`src/rtl/apb_master.sv`:
```
// apb_master: single-initiator APB bridge for the CPU data-memory port.
// It accepts one load/store at a time and decodes the address to one of
// NUM_SLAVES peripheral windows. It then runs a SETUP->ACCESS APB transfer
// and returns a one-cycle completion pulse with the load data.
//
// Optional feature macro: APB_MASTER_TIMEOUT_EN. When it is defined, an
// ACCESS phase that sees no PREADY for TIMEOUT_CYCLES cycles is aborted
// with rsp_err=1.
//
// Ports:
//   PCLK, PRESET            clock, async active-high reset
//   req/req_write/req_addr/req_wdata   CPU request (sampled in IDLE only)
//   rsp_valid/rsp_err/rsp_rdata        completion pulse, error, load data
//   busy                    high whenever the FSM is not IDLE
//   PADDR/PWRITE/PWDATA/PSEL/PENABLE   APB initiator outputs
//   PRDATA/PREADY           per-slave read data (32 bits each) and ready
module apb_master #(
  parameter int unsigned NUM_SLAVES     = 4,
  parameter logic [31:0] BASE_ADDR      = 32'h1000_0000,
  parameter int unsigned TIMEOUT_CYCLES = 16
) (
  input  logic                       PCLK,
  input  logic                       PRESET,
  input  logic                       req,
  input  logic                       req_write,
  input  logic [31:0]                req_addr,
  input  logic [31:0]                req_wdata,
  output logic                       rsp_valid,
  output logic                       rsp_err,
  output logic [31:0]                rsp_rdata,
  output logic                       busy,
  output logic [31:0]                PADDR,
  output logic                       PWRITE,
  output logic [31:0]                PWDATA,
  output logic [NUM_SLAVES-1:0]      PSEL,
  output logic                       PENABLE,
  input  logic [32*NUM_SLAVES-1:0]   PRDATA,
  input  logic [NUM_SLAVES-1:0]      PREADY
);

  localparam int unsigned DW    = 32;
  localparam int unsigned IDX_W = 4;

  typedef enum logic [1:0] {
    IDLE   = 2'd0,
    SETUP  = 2'd1,
    ACCESS = 2'd2
  } state_t;

  state_t           state;
  logic [IDX_W-1:0] idx_q;

  logic [IDX_W-1:0]      req_idx_c;
  logic                  hit_c;
  logic [NUM_SLAVES-1:0] req_sel_c;
  logic                  ready_c;
  logic [DW-1:0]         rdata_c;

`ifdef APB_MASTER_TIMEOUT_EN
  localparam int unsigned CNT_W =
    ($clog2(TIMEOUT_CYCLES + 1) > 5) ? $clog2(TIMEOUT_CYCLES + 1) : 5;
  localparam logic [CNT_W-1:0] TMO_LAST = CNT_W'(TIMEOUT_CYCLES - 1);
  logic [CNT_W-1:0] tmo_cnt;
`endif

  // Address decode: region match on [31:16], window index on [15:12].
  assign req_idx_c = req_addr[15:12];
  assign hit_c     = (req_addr[31:16] == BASE_ADDR[31:16]) &&
                     ({1'b0, req_idx_c} < 5'(NUM_SLAVES));

  // One-hot select for the request, and ready/rdata mux of the latched slave.
  // Loops keep every index in range for any NUM_SLAVES.
  always_comb begin
    req_sel_c = '0;
    ready_c   = 1'b0;
    rdata_c   = '0;
    for (int i = 0; i < NUM_SLAVES; i++) begin
      req_sel_c[i] = (req_idx_c == IDX_W'(i));
      if (idx_q == IDX_W'(i)) begin
        ready_c = PREADY[i];
        rdata_c = PRDATA[i*DW +: DW];
      end
    end
  end

  // Transfer FSM with all outputs registered.
  always_ff @(posedge PCLK or posedge PRESET) begin
    if (PRESET) begin
      state     <= IDLE;
      idx_q     <= '0;
      rsp_valid <= 1'b0;
      rsp_err   <= 1'b0;
      rsp_rdata <= '0;
      busy      <= 1'b0;
      PADDR     <= '0;
      PWRITE    <= 1'b0;
      PWDATA    <= '0;
      PSEL      <= '0;
      PENABLE   <= 1'b0;
`ifdef APB_MASTER_TIMEOUT_EN
      tmo_cnt   <= '0;
`endif
    end else begin
      rsp_valid <= 1'b0;
      rsp_err   <= 1'b0;
      case (state)
        IDLE: begin
          if (req) begin
            if (hit_c) begin
              PADDR  <= req_addr;
              PWRITE <= req_write;
              PWDATA <= req_wdata;
              PSEL   <= req_sel_c;
              idx_q  <= req_idx_c;
              busy   <= 1'b1;
              state  <= SETUP;
            end else begin
              // Decode miss: complete with error and stay ready for the next request.
              rsp_valid <= 1'b1;
              rsp_err   <= 1'b1;
              rsp_rdata <= '0;
            end
          end
        end

        SETUP: begin
          PENABLE <= 1'b1;
          state   <= ACCESS;
`ifdef APB_MASTER_TIMEOUT_EN
          tmo_cnt <= '0;
`endif
        end

        ACCESS: begin
          // Ready wins over a timeout that expires on the same edge.
          if (ready_c) begin
            rsp_valid <= 1'b1;
            rsp_rdata <= PWRITE ? '0 : rdata_c;
            PSEL      <= '0;
            PENABLE   <= 1'b0;
            busy      <= 1'b0;
            state     <= IDLE;
          end
`ifdef APB_MASTER_TIMEOUT_EN
          else if (tmo_cnt == TMO_LAST) begin
            rsp_valid <= 1'b1;
            rsp_err   <= 1'b1;
            rsp_rdata <= '0;
            PSEL      <= '0;
            PENABLE   <= 1'b0;
            busy      <= 1'b0;
            state     <= IDLE;
          end else begin
            tmo_cnt <= tmo_cnt + CNT_W'(1);
          end
`endif
        end

        default: begin
          PSEL    <= '0;
          PENABLE <= 1'b0;
          busy    <= 1'b0;
          state   <= IDLE;
        end
      endcase
    end
  end

endmodule

```
`config.mk`:
```
export PLATFORM = asap7
export DESIGN_NAME = apb_master
export DESIGN_NICKNAME = d
export VERILOG_FILES = /design/src/rtl/apb_master.sv
export SDC_FILE = /design/constraint.sdc
export NUM_CORES = 1
export LEC_CHECK = 0
export ABC_CLOCK_PERIOD_IN_PS = 490
export BUFFER_PORTS_ARGS = -buffer_cell BUFx2_ASAP7_75t_R
export CAP_MARGIN = 15
export CORE_MARGIN = 1
export CORE_UTILIZATION = 49
export CORNER = TC
export DETAILED_ROUTE_END_ITERATION = 7
export GPL_ROUTABILITY_DRIVEN = 0
export PLACE_DENSITY = 0.95
export SYNTH_ARGS = -nofsm -noshare
export SYNTH_HDL_FRONTEND = slang
export SYNTH_SLANG_ARGS = --single-unit
```
`constraint.sdc`:
```
# times in ps, capacitances in fF
create_clock -name PCLK -period 490 [get_ports PCLK]
set_input_delay 98 -clock PCLK [delete_from_list [all_inputs] [get_ports PCLK]]
set_output_delay 98 -clock PCLK [all_outputs]
set_load 3 [all_outputs]
```
==> metrics.txt, run 1 <==
Post-CTS Hold Fix Bufs=0; total via count in the routed design=7,512; share of the cycle needed by the critical path after routing=76.3%; number of diodes added for antenna fixing=0; overall routing resource usage=12.3%; maximum buffer depth of the clock tree=2; routed wire length=2.32 mm; top-area cell type share of the netlist area=48.9%; clock buffer count from CTS=9; Top Ports=305; xor and xnor area share after synthesis=0%; first-pass GRT wire length=3.55 mm; vias per cell=6.97; iteration count of the initial detailed-routing pass=5; routed wirelength normalized by instance count=2.16 um; power per unit of standard cell area=3270 mW/mm2; die boundary width=15.0 um; adder-cell area share of the yosys netlist=0%; largest area contributor in the synthesized netlist=DFFASRHQNx1; total number of H-tree levels=3; sequential fraction of the synthesis area=48.9%; most used standard cells in the synthesized netlist=INVx1 (112), DFFASRHQNx1 (107), OA21x2 (80), AO32x1 (63), NAND2x1 (49); ys async rst share=100%; routed length on M3=1.10 mm; most used flip-flop cell after synthesis=DFFASRHQNx1; antenna violation net count after detailed routing=0; post-route setup TNS=0 ps; cells taking the most area after synthesis=DFFASRHQNx1 (49%), OA21x2 (9.8%), AO32x1 (8.9%); buffer type at the clock tree root=BUFx4; core area=164 um2; classification of the worst-slack hold path=input pin to register; Relative slew margins=23.1%; clock tree from TritonCTS=built; Worst EP required=392 ps; maximum clock skew at final layout=4.96 ps; Yosys warning total=1; pin count of the biggest net entering global routing=57; Highest Clock Rate=2.68 GHz; Post-Synthesis Cells=590; clock latency of the later-clocked register in the worst-skew pair=67 ps; worst hold-check slack=48.2 ps; setup repair after global routing missed its margin=no; count of input and output buffers=304; fraction of the mapped netlist area in compound gates=29.3%; flops & latches, synth=107; main combinational cell family by area after synthesis=compound AO/OA/AOI/OAI gates; category of the worst setup path launch point=register; initial drt markers=229; most frequent cell after synthesis=INVx1; max-slew violation count=0; min cycle time layout=374 ps; post-synthesis simple-gate area fraction=10.4%; initial cell density of the core=50.4%; Die Height=15.0 um; die footprint=225 um2; peak supply drop=1530 uV; final-stage net count=1,178; CP Capture Type=output pin; total number of clock tree sinks=107; number of max-capacitance violations reported=0; area of the mapped netlist=82.9 um2; M4 wire len=321 um; number of failing hold endpoints at the final stage=0; number of design rule violations left after detail routing=0; number of cell rows=47; Post-CTS Resized=0; run status=finished clean; post-CTS setup-driven buffer insertion count=0; Distinct cells, synth=25; slew of the pin with the lowest slew margin=246 ps; share of final-layout standard cells stronger than drive strength 1=48.3%; wire length the detailed router placed on M2=659 um; worst setup path category=register to output pin; Syn-to-layout area delta=33.9%; arrival time of the worst setup path=276 ps; register clock-pin slew on the reported worst setup and hold paths=32 ps; static leakage=98.6 nW; average footprint of a synthesized cell=0.141 um2; placed wire-length estimate after detailed placement=1.84 mm; sum of overflow across all layers after global routing=0; via count of the first global-routing pass=7,076; count of endpoints failing setup in the final report=0; CP max FO=33
-- worst max-delay path, stage by stage, from the launching register on --
cell and delay [ps]:
DFFASRHQNx1 86, INVx2 24, BUFx3 48, BUFx2 40
-- logic make-up (layout without fill, tap and decap cells) --
family | Yosys count | in the layout
AO/OA/AOI/OAI | 226 | 226
buffers and inverters | 160 | 447
flip-flops | 107 | 107
other | 1 | 107
AND/OR/NAND/NOR | 96 | 96
-- layout by cell type, fill, tap and decap left out, types with 2 or more instances in the layout --
master | Yosys | routed
AND2x2 | 22 | 22
AND3x1 | 9 | 9
AND4x1 | 2 | 2
AO21x1 | 39 | 39
AO32x1 | 63 | 63
AOI21x1 | 2 | 2
BUFx2 | 30 | 305
BUFx3 | 4 | 10
BUFx4 | 0 | 9
BUFx6f | 11 | 3
DFFASRHQNx1 | 107 | 107
INVx1 | 112 | 111
INVx2 | 2 | 2
INVx3 | 0 | 3
INVx4 | 0 | 2
NAND2x1 | 49 | 49
NOR2x1 | 3 | 3
OA211x2 | 36 | 36
OA21x2 | 80 | 80
OAI21x1 | 3 | 3
OR3x1 | 2 | 2
OR4x1 | 6 | 6
OR5x1 | 3 | 3
TIEHIx1 | 1 | 107
-- state kept, by name (all words and copies together), names as in the netlist --
register,cells
state,2
PSEL,4
PENABLE,1
PWDATA,32
PADDR,32
busy,1
rsp_valid,1
rsp_rdata,32
rsp_err,1
PWRITE,1
-- power breakdown --
part | total [mW] | switching (mW) | internal, mW
registers | 0.177 | 0.0000795 | 0.177
logic | 0.0504 | 0.0246 | 0.0257
clock network | 0.136 | 0.0868 | 0.0490
total | 0.363 | 0.112 | 0.251
-- stage by stage --
step,setup slack (ps),power [mW],area [um2],utilization (%),instances
floorplan,107,0.204,87.6,-,696
global placement,95.7,0.232,109,66.5,1061
detailed placement,89.0,0.233,109,66.5,1061
CTS,120,0.363,111,67.5,1077
global route,107,0.374,111,67.5,1077
finish,116,0.363,111,67.5,1077
-- routing by layer --
metal | global-route usage [%] | share of wire, % | vias up
M3 | 24.4 | 48 | 793
M4 | 4.73 | 14 | 243
M6 | 0 | 0 | 2
M1 | - | - | 2709
M2 | 24.4 | 28 | 3763
M5 | 7.24 | 10 | 2
M7 | 0 | 0 | -
-- area by class of cell --
type | count | area (um2)
clock buffers | 11 | 1.20
clock inverters | 5 | 0.437
fillers | 860 | 53.4
inverters | 114 | 5.04
multi-input cells | 322 | 32.9
flip-flops and latches | 107 | 40.6
well taps | 94 | 2.74
tie cells | 107 | 4.68
repair buffers | 317 | 23.5
-- path summary, 6_finish.rpt --
check,startpoint,to,slack (ps),cells after the start
hold reg to reg,PADDR[28],PADDR[28],56,1
setup / recovery,PADDR[12],PADDR[12],116,3
min in group asynchronous,PRESET,rsp_rdata[4],53,2
setup reg to reg,PADDR[14],rsp_rdata[27],122,6
hold / removal,req_addr[5],PADDR[5],48,2
max in group asynchronous,PRESET,rsp_rdata[27],307,3
(Power assumes the default switching activity.)
==> run 2, diff against run 1 <==
ABC_CLOCK_PERIOD_IN_PS = 350   (was 490)
clock period = 350 ps   (was 490 ps; I/O delays follow)
==> metrics.txt, run 2 (synthesized netlist as in run 1, its figures left out) <==
initial cell density of the core=50.4%; M4 wire len=387 um; buffer type at the clock tree root=BUFx4; CP max FO=33; final-stage net count=1,188; total net switching power=175 uW; die footprint=225 um2; core area=164 um2; Top Ports=305; Worst Reg-to-Reg Cells=5; routed wirelength normalized by instance count=2.15 um; delay of the slowest cell on the worst path=81 ps; first-pass GRT wire length=3.58 mm; total number of clock tree sinks=107; slew of the pin with the lowest slew margin=116 ps; power per unit of standard cell area=4620 mW/mm2; min cycle time layout=339 ps; pin count of the biggest net entering global routing=41; count of endpoints failing setup in the final report=0; Relative slew margins=63.8%; Worst EP required=280 ps; run status=finished clean; most common cell after layout, fill and taps aside=BUFx2; total number of H-tree levels=3; CP top delay family=buffers and inverters; placed wire-length estimate after detailed placement=1.86 mm; number of failing hold endpoints at the final stage=0; post-route setup TNS=0 ps; share of final-layout standard cells stronger than drive strength 1=48.8%; Highest Clock Rate=2.95 GHz; share of the cycle needed by the critical path after routing=96.9%; number of design rule violations left after detail routing=0; initial drt markers=270; worst setup path category=register to output pin; max-slew violation count=0; number of diodes added for antenna fixing=0; Post-CTS Resized=0; count of cells along the worst hold path=2; crit path buf inv count=3; proportion of power drawn by flip-flops and latches=47.4%; iteration count of the initial detailed-routing pass=4; most frequent cells in the layout=BUFx2 (304), INVx1 (111), DFFASRHQNx1 (107), TIEHIx1 (107), OA21x2 (80); switching share of power=33.6%; critical path depth=3; clock buffer count from CTS=9; worst hold-check slack=13.6 ps; via count of the first global-routing pass=7,166; Layout fillers=815; static leakage=101 nW; vias per cell=6.97; overall routing resource usage=12.4%; setup repair after global routing missed its margin=no; die boundary width=15.0 um; peak supply drop=2880 uV; number of max-capacitance violations reported=0; clock tree from TritonCTS=built; wire length the detailed router placed on M2=644 um; sum of overflow across all layers after global routing=0; category of the worst setup path launch point=register; routed wire length=2.34 mm; Syn-to-layout area delta=36.1%; largest registers in the final layout=PADDR x32, PWDATA x32, rsp_rdata x32; antenna violation net count after detailed routing=0; combinational group share of total power=13.8%; post-CTS setup-driven buffer insertion count=0; Int Power=346 uW; Post-CTS Hold Fix Bufs=0; routed length on M3=1.07 mm; highest-delay cell along the critical path=DFFASRHQNx1; arrival time of the worst setup path=269 ps; cell-by-cell trace of the critical path=INVx2, BUFx3, BUFx2; Clk pwr share=38.8%; Die Height=15.0 um; classification of the worst-slack hold path=input pin to register; CP Capture Type=output pin; number of cell rows=47; register clock-pin slew on the reported worst setup and hold paths=37 ps; maximum clock skew at final layout=5.97 ps; total via count in the routed design=7,579; maximum buffer depth of the clock tree=2; clock latency of the later-clocked register in the worst-skew pair=70 ps; count of input and output buffers=304
-- run 2: changes by cell type in the layout (fill, tap and decap cells not counted), sizes merged --
cell / delta
INV: -1
BUF: +8
CKINVDC: +3
-- run 2: area by class of cell --
| class | count | area (um2) | area share [%] |
|---|---|---|---|
| clock buffers | 9 | 0.919 | 0.814 |
| clock inverters | 7 | 1.44 | 1.28 |
| inverters | 114 | 5.04 | 4.47 |
| multi-input cells | 322 | 32.9 | 29.1 |
| flip-flops and latches | 107 | 40.6 | 35.9 |
| well taps | 94 | 2.74 | 2.43 |
| tie cells | 107 | 4.68 | 4.15 |
| repair buffers | 327 | 24.6 | 21.8 |
-- run 2: per-layer routing --
| layer | global-route usage, % | share of wire (%) |
|---|---|---|
| M7 | 0 | 0 |
| M4 | 5.64 | 17 |
| M3 | 23.5 | 46 |
| M6 | 0 | 0 |
| M5 | 6.95 | 10 |
| M2 | 25.4 | 28 |
-- run 2: worst paths after layout --
kind | startpoint | end | slack [ps]
min reg2reg | PADDR[28] | PADDR[28] | 56
max reg2reg | PADDR[14] | rsp_rdata[31] | 37
min in group asynchronous | PRESET | rsp_rdata[2] | 16
min | req_addr[0] | PADDR[0] | 14
max in group asynchronous | PRESET | rsp_rdata[16] | 233
max | PADDR[12] | PADDR[12] | 11
-- run 2: power groups by stage --
stage / combinational [mW] / sequential, mW / clock [mW]
floorplan: 0.0277 / 0.257 / 0
detailed placement: 0.0705 / 0.256 / 0
finish: 0.0717 / 0.247 / 0.202
global placement: 0.0700 / 0.256 / 0
global route: 0.0753 / 0.247 / 0.213
CTS: 0.0707 / 0.247 / 0.203
-- run 2: through the flow --
| stage | total power [mW] | setup WS, ps | instances | util, % | cell area (um2) |
|---|---|---|---|---|---|
| 2_1_floorplan | 0.285 | 50.1 | 696 | - | 87.6 |
| 3_3_place_gp | 0.326 | 15.9 | 1071 | 67.2 | 111 |
| 3_5_place_dp | 0.327 | 12.2 | 1071 | 67.2 | 111 |
| 4_1_cts | 0.521 | 14.5 | 1087 | 68.6 | 113 |
| 5_1_grt | 0.536 | 0.265 | 1087 | 68.6 | 113 |
| 6_report | 0.521 | 10.8 | 1087 | 68.6 | 113 |
==> run 3, diff against run 2 <==
CORE_UTILIZATION = 45   (was 49)
PLACE_DENSITY = 0.89   (was 0.95)
==> metrics.txt, run 3 (synthesized netlist as in run 1, its figures left out) <==
vias per cell=7.01; core utilization of the finished layout=63.2%; Relative slew margins=61.0%; iteration count of the initial detailed-routing pass=7; share of final-layout standard cells stronger than drive strength 1=48.8%; CP top delay family=buffers and inverters; routed wirelength normalized by instance count=2.19 um; max-slew violation count=0; first-pass GRT wire length=3.60 mm; largest registers in the final layout=PADDR x32, PWDATA x32, rsp_rdata x32; category of the worst setup path launch point=register; die footprint=243 um2; number of cell rows=49; run status=finished clean; via count of the first global-routing pass=7,114; critical path depth=3; sum of overflow across all layers after global routing=0; capture point of the worst path=PADDR[12]; pin count of the biggest net entering global routing=41; Clk pwr share=39.0%; wire length the detailed router placed on M2=704 um; routed length on M3=1.11 mm; worst setup slack after placement=6.35 ps; number of max-capacitance violations reported=0; combinational group share of total power=13.8%; number of placed cells counting well taps=1,073; total via count in the routed design=7,636; switching share of power=32.3%; delay of the slowest cell on the worst path=84 ps; Worst Reg-to-Reg Cells=6; initial cell density of the core=46.4%; worst setup path category=register to output pin; overall routing resource usage=11.6%; final-stage net count=1,187; Top Ports=305; worst r2r dst=rsp_rdata[28]; count of input and output buffers=304; core area=179 um2; clock buffer count from CTS=9; maximum buffer depth of the clock tree=2; Worst R2R Setup Slack=38 ps; Post-CTS Hold Fix Bufs=0; most frequent cells in the layout=BUFx2 (304), INVx1 (111), DFFASRHQNx1 (107), TIEHIx1 (107), OA21x2 (80); Syn-to-layout area delta=36.2%; crit path buf inv count=3; number of design rule violations left after detail routing=0; CP max FO=33; routed wire length=2.39 mm; cell-by-cell trace of the critical path=INVx2, BUFx4f, BUFx2; initial drt markers=219; total number of clock tree sinks=107; placed wire-length estimate after detailed placement=1.88 mm; Highest Clock Rate=2.97 GHz; power per unit of standard cell area=4640 mW/mm2; antenna violation net count after detailed routing=0; Die Height=15.6 um; Final Non-Filler Cells=1,090; M4 wire len=347 um; buffer type at the clock tree root=BUFx4; post-route setup TNS=0 ps; count of endpoints failing setup in the final report=0; number of diodes added for antenna fixing=0; highest-delay cell along the critical path=DFFASRHQNx1; slew of the pin with the lowest slew margin=125 ps; post-layout total power=524 uW; static leakage=101 nW; Int Power=354 uW; share of the cycle needed by the critical path after routing=96.3%; clock tree from TritonCTS=built; CP Capture Type=output pin; start of the worst register-to-register path=PADDR[12]; clock latency of the later-clocked register in the worst-skew pair=69 ps; setup slack of the critical path after layout=13.0 ps; maximum clock skew at final layout=4.90 ps; most common cell after layout, fill and taps aside=BUFx2; proportion of power drawn by flip-flops and latches=47.2%; Critical Path Source=PADDR[12]; total net switching power=169 uW; Layout fillers=965; min cycle time layout=337 ps; classification of the worst-slack hold path=input pin to register; register clock-pin slew on the reported worst setup and hold paths=33 ps; total number of H-tree levels=3; die boundary width=15.6 um; peak supply drop=3030 uV; setup repair after global routing missed its margin=no; arrival time of the worst setup path=267 ps; Worst EP required=280 ps; number of failing hold endpoints at the final stage=0
run 3: how the worst min path moves through the flow:
stage                     start   endpoint  slack [ps]  depth (start not counted)
floorplan             PADDR[28]  PADDR[28]          54                          1
global placement      PADDR[28]  PADDR[28]          56                          1
detailed placement    PADDR[28]  PADDR[28]          57                          1
CTS                 req_addr[0]   PADDR[0]          15                          2
global route        req_addr[8]   PADDR[8]          11                          2
finish              req_addr[8]   PADDR[8]          17                          2
run 3: layer usage:
layer / track usage, % / share of wire, % / vias up
M7: 0 / 0 / -
M6: 0 / 0 / 0
M5: 6.16 / 9.5 / 2
M4: 4.87 / 15 / 251
M3: 22.7 / 46 / 765
M2: 23.6 / 29 / 3891
M1: - / - / 2727
run 3: final cells by class:
| type | count | area [um2] | share of cell area (%) |
|---|---|---|---|
| tie cells | 107 | 4.68 | 4.15 |
| multi-input cells | 322 | 32.9 | 29.1 |
| flip-flops and latches | 107 | 40.6 | 35.9 |
| inverters | 114 | 5.04 | 4.47 |
| clock inverters | 6 | 1.27 | 1.12 |
| well taps | 98 | 2.86 | 2.53 |
| repair buffers | 326 | 24.5 | 21.7 |
| clock buffers | 10 | 1.12 | 0.994 |
run 3: repair_timing:
item / 4_1_cts / 5_1_grt
hold endpoints to repair: 0 / 0
endpoints found under the setup margin: 0 / 1
setup buffers: 0 / 1
gates resized for setup: 0 / 1
run 3: through the flow:
stage | cell area, um2 | hold WS (ps)
after detailed placement | 110 | 57.1
after floorplan | 87.6 | 53.7
after global placement | 110 | 56.4
after CTS | 113 | 14.7
after global routing | 113 | 10.5
final | 113 | 16.8
run 3: power by group through the flow:
stage          logic [mW]  registers (mW)  clock network, mW
4_1_cts            0.0710           0.247              0.207
2_1_floorplan      0.0277           0.257                  0
6_report           0.0721           0.247              0.204
3_5_place_dp       0.0707           0.256                  0
5_1_grt            0.0756           0.247              0.218
3_3_place_gp       0.0704           0.256                  0
run 3: worst register-to-register path, stage by stage (launching register included):
cell and delay, ps:
DFFASRHQNx1 84, AND2x2 34, AO21x1 28, AOI22x1 33, BUFx3 50, OA211x2 48
AO21x1 18
